## config.mk

```make
export PLATFORM = asap7
export DESIGN_NAME = cdcm8_tx_modulator
export DESIGN_NICKNAME = d
export VERILOG_FILES = /design/src/rtl/cdcm8_tx_pkg.sv /design/src/rtl/cdcm8_tx_prbs7.sv /design/src/rtl/cdcm8_tx_modulator.sv
export SDC_FILE = /design/constraint.sdc
export NUM_CORES = 1
export LEC_CHECK = 0
export ABC_AREA = 1
export BUFFER_PORTS_ARGS = -buffer_cell BUFx3_ASAP7_75t_R
export CAP_MARGIN = 20
export CORE_UTILIZATION = 44
export CORNER = TC
export CTS_CLUSTER_SIZE = 16
export DETAILED_ROUTE_END_ITERATION = 8
export GPL_TIMING_DRIVEN = 0
export PLACE_DENSITY = 0.66
export SYNTH_ARGS = -nofsm -noshare
export SYNTH_HDL_FRONTEND = slang
export SYNTH_HIERARCHICAL = 1
export SYNTH_MINIMUM_KEEP_SIZE = 0
export SYNTH_SLANG_ARGS = --single-unit
```

## constraint.sdc

```tcl
# times in ps, capacitances in fF
create_clock -name clkDivIn -period 380 [get_ports clkDivIn]
set_input_delay 38 -clock clkDivIn [delete_from_list [all_inputs] [get_ports clkDivIn]]
set_output_delay 38 -clock clkDivIn [all_outputs]
set_load 2 [all_outputs]
```

## src/rtl/cdcm8_tx_pkg.sv

```systemverilog
// Shared constants for the CDCM-8 transmit modulator: word patterns, FSM encodings,
// counter widths and PRBS7 parameters. The receive side imports the same patterns.
package cdcm8_tx_pkg;

  // Rising edge always at bit 7; only the falling edge position carries information.
  localparam logic [7:0] kPatIdle = 8'b1111_0000;
  localparam logic [7:0] kPatZero = 8'b1110_0000;
  localparam logic [7:0] kPatOne  = 8'b1111_1000;

  localparam int kStateW = 2;
  typedef logic [kStateW-1:0] txState_t;

  localparam txState_t kStRst   = 2'd0;
  localparam txState_t kStTrain = 2'd1;
  localparam txState_t kStSync  = 2'd2;
  localparam txState_t kStRun   = 2'd3;

  localparam int kTrainCntW = 17;
  localparam int kSyncCntW  = 10;

  // x^7 + x^6 + 1, taps on register bits 6 and 5.
  localparam logic [6:0] kPrbsSeed = 7'h7F;
  localparam logic [6:0] kPrbsTaps = 7'b110_0000;

  function automatic logic [7:0] dataPattern(input logic bitVal);
    return bitVal ? kPatOne : kPatZero;
  endfunction

endpackage

```

## src/rtl/cdcm8_tx_prbs7.sv

```systemverilog
// PRBS7 source for link testing; compiled only when CDCM_TX_PRBS_EN is defined.
`ifdef CDCM_TX_PRBS_EN
module cdcm8_tx_prbs7
  import cdcm8_tx_pkg::*;
(
  input  logic clk_i,
  input  logic rst_i,
  input  logic en_i,
  input  logic reseed_i,
  output logic bit_o
);

  logic [6:0] lfsr_q;
  logic [6:0] lfsr_d;
  logic       feedback;

  assign feedback = ^(lfsr_q & kPrbsTaps);
  assign bit_o    = lfsr_q[6];

  always_comb begin
    lfsr_d = lfsr_q;
    if (reseed_i) begin
      lfsr_d = kPrbsSeed;
    end else if (en_i) begin
      lfsr_d = {lfsr_q[5:0], feedback};
    end
  end

  always_ff @(posedge clk_i or posedge rst_i) begin
    if (rst_i) begin
      lfsr_q <= kPrbsSeed;
    end else begin
      lfsr_q <= lfsr_d;
    end
  end

endmodule
`endif

```

## src/rtl/cdcm8_tx_modulator.sv

```systemverilog
// CDCM-8 transmit modulator: TRAIN -> SYNC -> RUN sequencing and duty-cycle word encoding.
// Optional PRBS7 payload source is enabled by defining CDCM_TX_PRBS_EN.
module cdcm8_tx_modulator
  import cdcm8_tx_pkg::*;
#(
  parameter int unsigned kTrainCycles = 65536,
  parameter int unsigned kSyncCycles  = 256,
  parameter string       kTxPolarity  = "FALSE"
) (
  input  logic       clkDivIn,
  input  logic       pwrOnRst,
  input  logic       initIn,
  input  logic       dataIn,
  input  logic       validIn,
  output logic       readyOut,
  input  logic       prbsModeIn,
  output logic       linkUpOut,
  output logic       trainingOut,
  output logic [7:0] dOutToDevice
);

  localparam logic                  kInvert    = (kTxPolarity == "TRUE");
  localparam logic [7:0]            kPolMask   = {8{kInvert}};
  localparam logic [kTrainCntW-1:0] kTrainLast = kTrainCntW'(kTrainCycles - 1);
  localparam logic [kSyncCntW-1:0]  kSyncLast  = kSyncCntW'(kSyncCycles - 1);

  txState_t              state_q,    state_d;
  logic [kTrainCntW-1:0] trainCnt_q, trainCnt_d;
  logic [kSyncCntW-1:0]  syncCnt_q,  syncCnt_d;
  logic [7:0]            dOut_q,     dOut_d;
  logic                  linkUp_q,   linkUp_d;
  logic                  training_q, training_d;

  logic       effValid;
  logic       effData;
  logic       xfer;
  logic [7:0] patWord;

  assign readyOut = (state_q == kStRun) && !initIn;
  assign xfer     = effValid && readyOut;

`ifdef CDCM_TX_PRBS_EN
  logic prbsBit;
  logic prbsActive;
  logic prbsReseed;

  assign prbsActive = prbsModeIn && (state_q == kStRun);
  assign effValid   = validIn || prbsActive;
  assign effData    = prbsActive ? prbsBit : dataIn;
  assign prbsReseed = (state_q != kStRun) && (state_d == kStRun);

  cdcm8_tx_prbs7 uPrbs (
    .clk_i    (clkDivIn),
    .rst_i    (pwrOnRst),
    .en_i     (xfer && prbsActive),
    .reseed_i (prbsReseed),
    .bit_o    (prbsBit)
  );
`else
  logic unusedPrbsMode;

  assign unusedPrbsMode = prbsModeIn;
  assign effValid       = validIn;
  assign effData        = dataIn;
`endif

  // Counters only advance below their terminal count, so they saturate rather than wrap.
  always_comb begin
    state_d    = state_q;
    trainCnt_d = trainCnt_q;
    syncCnt_d  = syncCnt_q;
    case (state_q)
      kStRst: begin
        state_d    = kStTrain;
        trainCnt_d = '0;
      end
      kStTrain: begin
        if (trainCnt_q == kTrainLast) begin
          state_d   = kStSync;
          syncCnt_d = '0;
        end else begin
          trainCnt_d = trainCnt_q + 1'b1;
        end
      end
      kStSync: begin
        if (syncCnt_q == kSyncLast) begin
          state_d = kStRun;
        end else begin
          syncCnt_d = syncCnt_q + 1'b1;
        end
      end
      kStRun: begin
        state_d = kStRun;
      end
      default: begin
        state_d = kStRst;
      end
    endcase
    if (initIn && (state_q != kStRst)) begin
      state_d    = kStTrain;
      trainCnt_d = '0;
      syncCnt_d  = '0;
    end
  end

  // The word is chosen from the state being entered so it lines up with the registered flags.
  always_comb begin
    patWord = 8'h00;
    case (state_d)
      kStTrain: patWord = kPatIdle;
      kStSync:  patWord = syncCnt_d[0] ? kPatZero : kPatOne;
      kStRun:   patWord = xfer ? dataPattern(effData) : kPatIdle;
      default:  patWord = 8'h00;
    endcase
    dOut_d     = patWord ^ kPolMask;
    linkUp_d   = (state_d == kStRun);
    training_d = (state_d == kStTrain) || (state_d == kStSync);
  end

  always_ff @(posedge clkDivIn or posedge pwrOnRst) begin
    if (pwrOnRst) begin
      state_q    <= kStRst;
      trainCnt_q <= '0;
      syncCnt_q  <= '0;
      dOut_q     <= kPolMask;
      linkUp_q   <= 1'b0;
      training_q <= 1'b0;
    end else begin
      state_q    <= state_d;
      trainCnt_q <= trainCnt_d;
      syncCnt_q  <= syncCnt_d;
      dOut_q     <= dOut_d;
      linkUp_q   <= linkUp_d;
      training_q <= training_d;
    end
  end

  assign dOutToDevice = dOut_q;
  assign linkUpOut    = linkUp_q;
  assign trainingOut  = training_q;

endmodule
```

# Word-level counts from Yosys, hierarchy flattened
# Cells that the tools add are included.
[totals]
regBits = 39
in_bits = 6
out_inout_bits = 11
wordCells = 46
[classes]
n_addsub = 2
n_eq_ne = 11
mux = 15
reduce_logical = 11
[ops]
columns = ["cell", "n"]
rows = [
  ["17-bit two-way mux", 2],
  ["17-bit one-hot mux with 2 select lines", 1],
  ["10-bit two-way mux", 3],
  ["8-bit one-hot mux with 3 select lines", 1],
  ["10-bit one-hot mux with 2 select lines", 1],
  ["17-bit by 1-bit adder with 17-bit output (second input constant)", 1],
  ["17-bit by 16-bit == test with 1-bit output (second input constant)", 1],
  ["5-bit two-way mux", 3],
  ["10-bit by 1-bit adder with 10-bit output (second input constant)", 1],
  ["10-bit by 8-bit == test with 1-bit output (second input constant)", 1],
  ["3-bit inequality test (second input constant)", 3],
  ["2-bit == test (second input constant)", 4],
  ["2-bit one-hot mux with 4 select lines", 1],
  ["2-bit two-way mux", 3],
  ["3-bit nonzero test", 2],
  ["2-bit by 1-bit == test with 1-bit output (second input constant)", 2],
  ["1-bit logical AND", 3],
  ["3-bit AND reduction", 1],
  ["2-bit zero test", 1],
  ["2-bit AND reduction", 1],
  ["2-bit nonzero test", 1],
  ["1-bit zero test", 1],
  ["1-bit logical OR", 1],
]

# Longest topological paths before layout
# Gate-level depths: netlist of the first run.
[logic_depth]
depth_word = 6
depth_mapped = 9

# Least setup slack after synthesis of the first run
# No wires, ideal clock.
[synth_timing]
path_kind = "register -> register"
start = "register trainCnt_q[0]"
end = "register trainCnt_q[16]"
setup_time_ps = 27.9
arrival_time_ps = 263.6
required_time_ps = 352.1
setup_slack_ps = 88.5
path_stages_with_launch = 9
synth_period_minus_slack_ps = 291.5
cell_sequence = "DFFASRHQNx1 NOR2x2 NAND2x2 NOR2x2 NAND3x2 NAND2x2 NAND2x2 NAND2x1 OAI21x1"
[synth_via]
elab_chain_cells = 4
word_cells_on_any_way = 7
classes_between = "add/sub (1); eq/ne (2); mux (3); reduce/logical (1)"
[synth_rtl]
columns = ["element", "line_no", "rtl"]
rows = [
  ["from (decl)", "cdcm8_tx_modulator.sv:28", "logic [kTrainCntW-1:0] trainCnt_q, trainCnt_d;"],
  ["from (signal assigned)", "cdcm8_tx_modulator.sv:130", "trainCnt_q <= trainCnt_d;"],
  ["17-bit by 1-bit adder with 17-bit output", "cdcm8_tx_modulator.sv:82", "trainCnt_d = trainCnt_q + 1'b1;"],
  ["17-bit two-way mux", "cdcm8_tx_modulator.sv:78", "if (trainCnt_q == kTrainLast) begin"],
  ["17-bit one-hot mux with 2 select lines", "cdcm8_tx_modulator.sv:72", "case (state_q)"],
  ["17-bit two-way mux", "cdcm8_tx_modulator.sv:99", "if (initIn && (state_q != kStRst)) begin"],
]
# Several ways; a longest one is shown, not always the timed one. The select of a mux whose other input is x is not followed.
# A chain may end at the register's enable or synchronous reset.

# Final worst setup path of the first run
[layout_timing]
start = "register trainCnt_q[0]"
end = "register trainCnt_q[4]"
# The elaborated chain is that of the path after synthesis.

==> results of run 1 <==
cells in the mapped netlist:
master | instances | area share [%]
OR3x1_ASAP7_75t_R | 5 | 1.4
BUFx12f_ASAP7_75t_R | 1 | 0.83
OA21x2_ASAP7_75t_R | 3 | 0.97
INVx3_ASAP7_75t_R | 2 | 0.46
NAND3x2_ASAP7_75t_R | 2 | 1.9
DFFASRHQNx1_ASAP7_75t_R | 34 | 41
OAI21x1_ASAP7_75t_R | 21 | 7.8
NAND2x2_ASAP7_75t_R | 6 | 2.8
OAI22x1_ASAP7_75t_R | 7 | 3.2
OR5x1_ASAP7_75t_R | 1 | 0.37
AND2x2_ASAP7_75t_R | 5 | 1.4
AND3x1_ASAP7_75t_R | 6 | 1.7
NAND2x1_ASAP7_75t_R | 22 | 6.1
TIEHIx1_ASAP7_75t_R | 1 | 0.14
AOI21x1_ASAP7_75t_R | 3 | 1.1
XOR2x2_ASAP7_75t_R | 14 | 7.1
NOR3x1_ASAP7_75t_R | 1 | 0.51
INVx6_ASAP7_75t_R | 1 | 0.37
XNOR2x2_ASAP7_75t_R | 3 | 1.5
INVx1_ASAP7_75t_R | 33 | 4.6
NOR2x2_ASAP7_75t_R | 6 | 2.8
AO21x2_ASAP7_75t_R | 3 | 0.97
AND5x1_ASAP7_75t_R | 1 | 0.37
BUFx2_ASAP7_75t_R | 6 | 1.4
AO21x1_ASAP7_75t_R | 4 | 1.1
NOR2x1_ASAP7_75t_R | 20 | 5.6
TIELOx1_ASAP7_75t_R | 1 | 0.14
NAND3x1_ASAP7_75t_R | 5 | 2.5
worst reg2reg max path: stages (launching register included):
cell,delay [ps]
DFFASRHQNx1_ASAP7_75t_R,87
NOR2x2_ASAP7_75t_R,31
NAND2x2_ASAP7_75t_R,32
NOR2x2_ASAP7_75t_R,32
NAND3x2_ASAP7_75t_R,29
NAND2x2_ASAP7_75t_R,20
NAND2x2_ASAP7_75t_R,36
BUFx12f_ASAP7_75t_R,31
OAI22x1_ASAP7_75t_R,16
cells by family (layout without fill, tap and decap cells):
logic type | Yosys count | in the layout | synth area share (%)
AO/OA/AOI/OAI | 41 | 41 | 15.2
XOR/XNOR | 17 | 17 | 8.66
buffers and inverters | 43 | 63 | 7.64
flip-flops | 34 | 34 | 40.9
other | 2 | 38 | 0.278
AND/OR/NAND/NOR | 80 | 80 | 27.3
registers in the layout (all words and copies together) (netlist names):
signal / flops
syncCnt_q: 10
dOutToDevice: 3
trainingOut: 1
state_q: 2
trainCnt_q: 17
linkUpOut: 1
layout make-up:
cell class                      instances  area [sq um]  area share [%]
Multi-Input combinational cell        138          16.1            44.0
Sequential cell                        34          12.9            35.2
Tap cell                               62          1.81            4.94
Inverter                               36          1.71            4.66
Tie cell                               38          1.66            4.54
Timing Repair Buffer                   12          1.05            2.87
Buffer                                  7         0.700            1.91
Clock buffer                            6         0.539            1.47
Clock inverter                          2         0.146           0.398
how the worst min path moves through the flow:
stage                      start              end  cells past startpoint
global route             validIn  dOutToDevice[3]                      3
CTS                      validIn  dOutToDevice[3]                      3
detailed placement  syncCnt_q[2]     syncCnt_q[2]                      1
global placement    syncCnt_q[2]     syncCnt_q[2]                      1
floorplan                validIn  dOutToDevice[3]                      2
finish                   validIn  dOutToDevice[3]                      3
metal layers:
layer	track usage, %	vias up
M1	-	748
M2	12.0	1042
M3	10.4	51
M4	1.80	18
M5	1.84	0
M6	0	0
M7	0	-
power by group:
part,internal [W],switching [W],total [W],leakage (nW)
sequential,0.0000624,0.00000148,0.0000638,5.05
combinational,0.00000471,0.0000102,0.0000150,20.9
clock,0.0000243,0.0000366,0.0000610,0.733
through the flow:
step / area (sq um) / power, W
2_1_floorplan: 33.1 / 0.0000778
3_3_place_gp: 35.9 / 0.0000810
3_5_place_dp: 35.9 / 0.0000811
4_1_cts: 36.6 / 0.000141
5_1_grt: 36.6 / 0.000146
6_report: 36.6 / 0.000140
==> summary by stage, run 1 <==
Worst setup path
The slowest stage of the critical path belongs to the cell DFFASRHQNx1_ASAP7_75t_R. The start-to-end type of the worst setup path is flip-flop to flip-flop. In this design, the critical path's most frequently occurring cell is NAND2x2_ASAP7_75t_R. The endpoint class of the critical path is a flip-flop. The cell depth of the worst flop-to-flop path is 8.

The endpoint of the worst setup timing path is trainCnt_q[4]. The critical path goes through NOR2x2 -> NAND2x2 -> NOR2x2 -> NAND3x2 -> NAND2x2 -> NAND2x2 -> BUFx12f -> OAI22x1. The data required time at the worst endpoint is 425 ps. The cell type group with the largest total delay on the critical path is simple AND/OR/NAND/NOR gates. The end of the worst register-to-register path is trainCnt_q[4]. The startpoint identified for the worst register-to-register timing path is trainCnt_q[0]. The arrival time at the worst endpoint is 368 ps. The worst setup path startpoint is trainCnt_q[0]. The setup slack of the worst register-to-register path is between 50 and 60 ps. The worst setup path is launched from a flip-flop. The cell depth of the worst setup path is 8. The highest fanout seen on the critical path is 10.

The worst stage delay on the critical path is 87 ps. Together, buffers and inverters on the worst path number 1.

STA
Setup violations remaining at the end of the flow were counted as 0. The total negative setup slack is 0 ps. The max-slew violation count is 0.

The least setup slack across all paths after layout is 57.1 ps. At the pin with the least slew margin, the transition time is 291 ps. Timing would allow up to 3100 MHz. The clock period minus final worst setup slack is 323 ps. The remaining max-slew budget at the tightest pin is 9.16%. The final critical path takes up a little over four fifths of the cycle. The post-route clock skew is a little over 6 ps.

The number of hold violations in the final report is 0. The final hold slack is 4.25 ps. Setup repair after global routing left no endpoint under its margin.

Clock tree
The H-tree depth reported by CTS is 2. The CTS tree is built. The hold-fix buffer count after cts is 0.

The clock latency reported for the late side of the worst-skew pair is about 53 ps. The number of buffers inserted to repair setup after CTS is 0. The count of clock tree sinks is 34. The number of buffers on the longest clock path is 2. The post-cts resize count is 0.

After clock tree synthesis, the clock-pin slew on the worst setup and hold paths is between 30 and 40 ps. Clock tree synthesis inserted a total of 5 buffers. The tree is rooted in a BUFx2_ASAP7_75t_R.

Route
Dividing the detail-routed via count by the number of cells gives between 5 and 6. The number of DRC violations after detailed-routing iteration 0 is 26. The per-cell routed wire length is about 1.3 um. The number of nets with antenna violations after detailed routing is 0. In the final routing, the length of wire on M2 measures 182 um. For this run, the detailed router's first-pass iteration total came to 3. The routed layout has 1859 vias. The length of routed M3 wiring is roughly 210 um. Routed signal wires occupy layers up through M5. The routed design has 432 um of wire. Summed over all nets, wire length on M4 after detailed routing comes to 22 um. For this run, design rule violations remaining after detail routing come to 0.

Layout
The library cells used most frequently in the layout, excluding fill and tap cells, are 35 x TIEHIx1_ASAP7_75t_R, 34 x DFFASRHQNx1_ASAP7_75t_R, 33 x INVx1_ASAP7_75t_R. In the final layout, the share of cells above drive strength 1 is around a quarter. The most common cell after layout, fill and taps aside is TIEHIx1_ASAP7_75t_R.

The repair_antennas step left the layout with diodes totalling 0. The area growth from synthesis to layout is 16.2%. The share of the core filled with cells in the final layout is between 50 and 60%. Counting the fill cells in the layout gives 377. The count of placed standard cells in the final layout, fillers left out is 335. The final-stage net count is 278.

Power and ir drop
The largest voltage drop on the vdd net is 1.21 mV. Dividing total power by cell area gives a power density of 3820 nW/um^2. The total leakage power is ~27 nW.

Status
The run finished with clean final reports.

Job
The tool flagged a number of max-cap violations equal to 0.

Hold path
The worst hold path belongs to the class input pin to flip-flop.

Floorplan
The die area is 109 sq um. The standard cell core area is 70.5 sq um. The placement row count is 31. The x dimension of the die is 10.5 um. The initial cell density of the core is 44.7%. The count of boundary I/O pins is 17. The die height is 10.5 um.

GRT
The pin count of the biggest net entering global routing is 35. The global-route usage over all layers is 5.33%. After global routing the overflow that remains totals 0. The global-route wire length before repair is 764 um. The via count of the first global-routing pass is 1725.

Place
Once placement completed, the tool counted placed cells totaling 327. Detailed placement finished with a half-perimeter wire length of 335 um. Input and output buffers added on the ports amount to 12. The congestion estimate from routability-driven global placement came to 0.539. Timing analysis after detailed placement gives a worst setup slack of roughly 68 ps.

Logic synthesis
Counting flops and latches in the post-synthesis netlist gives 34. The distinct cell type count after synthesis is 28. During synthesis, Yosys emitted a total of 32 warnings. In this run the mean area of a mapped cell was roughly 0.15 sq um.

The synthesized netlist occupies a cell area of 31.5 sq um. The number of instances in the synthesized netlist is 217. The fraction of the yosys area taken by sequential cells is 40.9%.
No activity file was read; power rests on OpenSTA's default activity.
==> run 2: changes to the inputs <==
--- a/config.mk
+++ b/config.mk
@@ -13,7 +13,7 @@
 export CTS_CLUSTER_SIZE = 16
 export DETAILED_ROUTE_END_ITERATION = 8
 export GPL_TIMING_DRIVEN = 0
-export PLACE_DENSITY = 0.66
+export PLACE_DENSITY = 0.69
 export SYNTH_ARGS = -nofsm -noshare
 export SYNTH_HDL_FRONTEND = slang
 export SYNTH_HIERARCHICAL = 1
==> constraint.sdc (replaced) <==
# times in ps, capacitances in fF
create_clock -name clkDivIn -period 260 [get_ports clkDivIn]
set_input_delay 26 -clock clkDivIn [delete_from_list [all_inputs] [get_ports clkDivIn]]
set_output_delay 26 -clock clkDivIn [all_outputs]
set_load 2 [all_outputs]
==> run 2 against run 1 <==
  * The flow now finishes with violations (negative setup slack)
  * Count of clock-buffer cells in the layout increased by 1
  * First-iteration DRC count fell by 38%
  * Core utilization increased by 6.8 points
  * Cell area increased by 13%
  * Critical path depth stayed put
  * Power up 58%
  * Die area did not move
  * Clock power rose by 69%
  * Largest cell class unchanged
  * Largest power group is now the clock network
==> summary by stage, run 2 (synthesis gave the netlist of run 1 again) <==
Status
Run status: finished, violations left (was finished, final reports clean). The checks that failed: negative setup slack.

Hold path
The worst hold-check path type was input pin to flip-flop (unchanged).

STA
The least setup slack across all paths after layout was -9.76 ps (was 57.1 ps). The remaining max-slew budget at the tightest pin is 9.22% (was 9.16%). The post-route clock skew is 5.07 ps (was 6.06 ps).

The clock period minus final worst setup slack came to 270 ps (was 323 ps). The measured slew at the worst slew-check pin came to 291 ps (about the same). The max-slew violation count is 0 (unchanged). The final hold slack was 9.13 ps (was 4.25 ps). Setup repair after global routing missed its margin: yes (was no). The number of hold violations in the final report is 0 (unchanged).

The final clock period utilization by the worst path came to 104% (was 85.0%). The maximum achievable frequency was 3710 MHz (was 3100 MHz). The total setup violations reported at the end of the flow was 18 (was 0).

Floorplan
The die height came to 10.5 um (unchanged). The count of boundary I/O pins came to 17 (unchanged). The die area was 109 sq um (unchanged). The standard cell core area is 70.5 sq um (unchanged). The placement row count came to 31 (unchanged). The x dimension of the die was 10.5 um (unchanged). The initial cell density of the core is 44.7% (unchanged).

Worst setup path
The sort of element at the start of the critical path is a flip-flop (unchanged). The setup slack of the worst register-to-register path is -10 ps (was 57 ps). The start-to-end type of the worst setup path is flip-flop to flip-flop (unchanged). The data required time at the worst endpoint is 294 ps (was 425 ps). The arrival time at the worst endpoint was 303 ps (was 368 ps). The endpoint class of the critical path is a flip-flop (unchanged). The highest fanout seen on the critical path is 5 (was 10).

Route
The ratio of routed vias to standard cells was 5.51 (was 5.55). The per-cell routed wire length was 1.34 um (was 1.29 um). The number of detailed-route iterations in the first pass was 3 (unchanged). The wire length reported by the detailed router was 511 um (was 432 um). The wire length the detailed router placed on M2 is 194 um (was 182 um). The number of DRC violations after detailed-routing iteration 0 came to 16 (was 26). The uppermost layer routed is M5 (unchanged). The length of routed M3 wiring was 283 um (was 213 um). The number of nets with antenna violations after detailed routing is 0 (unchanged). The detailed-route DRC error count came to 0 (unchanged). The detailed-routed wire length on M4 is 21 um (was 22 um).

The routed via count came to 2094 (was 1859).

Layout
Most frequent cells in the layout: 49 x BUFx3_ASAP7_75t_R, 35 x TIEHIx1_ASAP7_75t_R, 34 x DFFASRHQNx1_ASAP7_75t_R (was 35 x TIEHIx1_ASAP7_75t_R, 34 x DFFASRHQNx1_ASAP7_75t_R, 33 x INVx1_ASAP7_75t_R). The most common cell after layout, fill and taps aside is BUFx3_ASAP7_75t_R (was TIEHIx1_ASAP7_75t_R). The fraction of layout instances using a drive strength above 1 is 39.0% (was 26.4%). The final-stage net count is 324 (was 278). The antenna diode count came to 0 (unchanged). The area growth from synthesis to layout is 31.4% (was 16.2%). The most flop-heavy register is trainCnt_q (unchanged).

The flip-flop count of the largest register, all copies and words added came to 17 (unchanged). The area of all placed cells without fillers is 41.4 sq um (was 36.6 sq um). The share of the core filled with cells in the final layout is 58.7% (was 51.9%).

GRT
The total congestion overflow is 0 (unchanged). The global-route usage over all layers is 5.95% (was 5.33%). The pin count of the biggest net entering global routing was 35 (unchanged). The global-route wire length before repair is 840 um (was 764 um). The via count of the first global-routing pass came to 1930 (was 1725).

Clock tree
The clock transition time at the flip-flop clock pins of the worst setup and hold paths came to 33 ps (was 35 ps). The count of clock tree sinks is 34 (unchanged). The H-tree depth reported by CTS was 2 (unchanged). The number of buffers added by the clock tree synthesis step is 5 (unchanged). The CTS tree is built (unchanged).

The clock latency reported for the late side of the worst-skew pair is 51 ps (was 53 ps). The master cell of the clock root buffer is BUFx2_ASAP7_75t_R (unchanged). The number of buffers on the longest clock path is 2 (unchanged).

Power and ir drop
The total power divided by cell area came to 5340 nW/um^2 (was 3820 nW/um^2). The total power of the final layout came to 0.000221 W (was 0.000140 W). The total leakage power is 36.8 nW (was 26.7 nW).

The largest voltage drop on the vdd net is 1.64 mV (was 1.21 mV).

Place
The quantity of I/O buffers inserted on ports came to 12 (unchanged). The setup slack after placement was -46.1 ps (was 67.8 ps). The half-perimeter wire length after placement is 338 um (was 335 um). The global placement routability congestion is 0.530 (was 0.539).

The placement-stage cell area came to 36.0 sq um (was 35.9 sq um).

Job
The total of max-cap violations came to 0 (unchanged).
[run 2: changes by cell type in the layout (fill, tap and decap cells not counted), moves of 2 or more]
| cell | delta |
|---|---|
| INVx1_ASAP7_75t_R | -2 |
| BUFx6f_ASAP7_75t_R | +5 |
| NAND2x2_ASAP7_75t_R | +4 |
| BUFx3_ASAP7_75t_R | +37 |
| NAND2x1_ASAP7_75t_R | -4 |
| BUFx2_ASAP7_75t_R | +2 |
| BUFx10_ASAP7_75t_R | +2 |
[run 2: critical path, cell delays in order (launching register included)]
cell	delay, ps
DFFASRHQNx1_ASAP7_75t_R	74
NOR2x2_ASAP7_75t_R	22
NAND2x2_ASAP7_75t_R	21
NOR2x2_ASAP7_75t_R	22
BUFx3_ASAP7_75t_R	25
NAND2x1_ASAP7_75t_R	11
XOR2x2_ASAP7_75t_R	28
OR3x1_ASAP7_75t_R	33
NAND2x2_ASAP7_75t_R	13
[run 2: layout make-up]
class	count	area [sq um]
Clock buffer	7	0.773
Tie cell	38	1.66
Timing Repair Buffer	57	5.28
Buffer	6	0.437
Tap cell	62	1.81
Inverter	36	1.75
Multi-Input combinational cell	140	16.8
Sequential cell	34	12.9
Fill cell	368	29.1
[run 2: path summary, 6_finish.rpt]
path / depth (start not counted) / endpoint / from
max in group asynchronous: 2 / state_q[0] / pwrOnRst
max reg2reg: 8 / trainCnt_q[9] / trainCnt_q[1]
min reg2reg: 1 / syncCnt_q[7] / syncCnt_q[7]
max: 8 / trainCnt_q[9] / trainCnt_q[1]
min in group asynchronous: 2 / syncCnt_q[4] / pwrOnRst
min: 4 / dOutToDevice[3] / dataIn
[run 2: per-stage QoR]
stage / TNS, ps / std cells
floorplan: -461 / 253
global placement: -1064 / 327
detailed placement: -1103 / 327
CTS: -100 / 370
global route: -255 / 380
finish: -83.5 / 380
[run 2: what timing repair did]
item / 4_1_cts / 5_1_grt
hold endpoints to repair: 1 / 0
setup endpoints to repair: 33 / 28
setup buffers: 32 / 10
hold buffers: 2 / 0
pin swaps: 10 / 16
resized for setup: 9 / 1
gates cloned: 2 / 1
[run 2: metal layers]
| layer | global-route usage [%] | up-vias |
|---|---|---|
| M1 | - | 841 |
| M2 | 11.9 | 1189 |
| M3 | 13.2 | 50 |
| M4 | 1.87 | 14 |
| M5 | 1.76 | 0 |
| M6 | 0 | 0 |
| M7 | 0 | - |
[run 2: where the power goes]
group	leakage, nW	switching (W)	total (W)	internal, W
registers	5.05	0.00000128	0.0000925	0.0000912
clock network	0.955	0.0000511	0.000103	0.0000517
logic	30.8	0.0000169	0.0000259	0.00000894
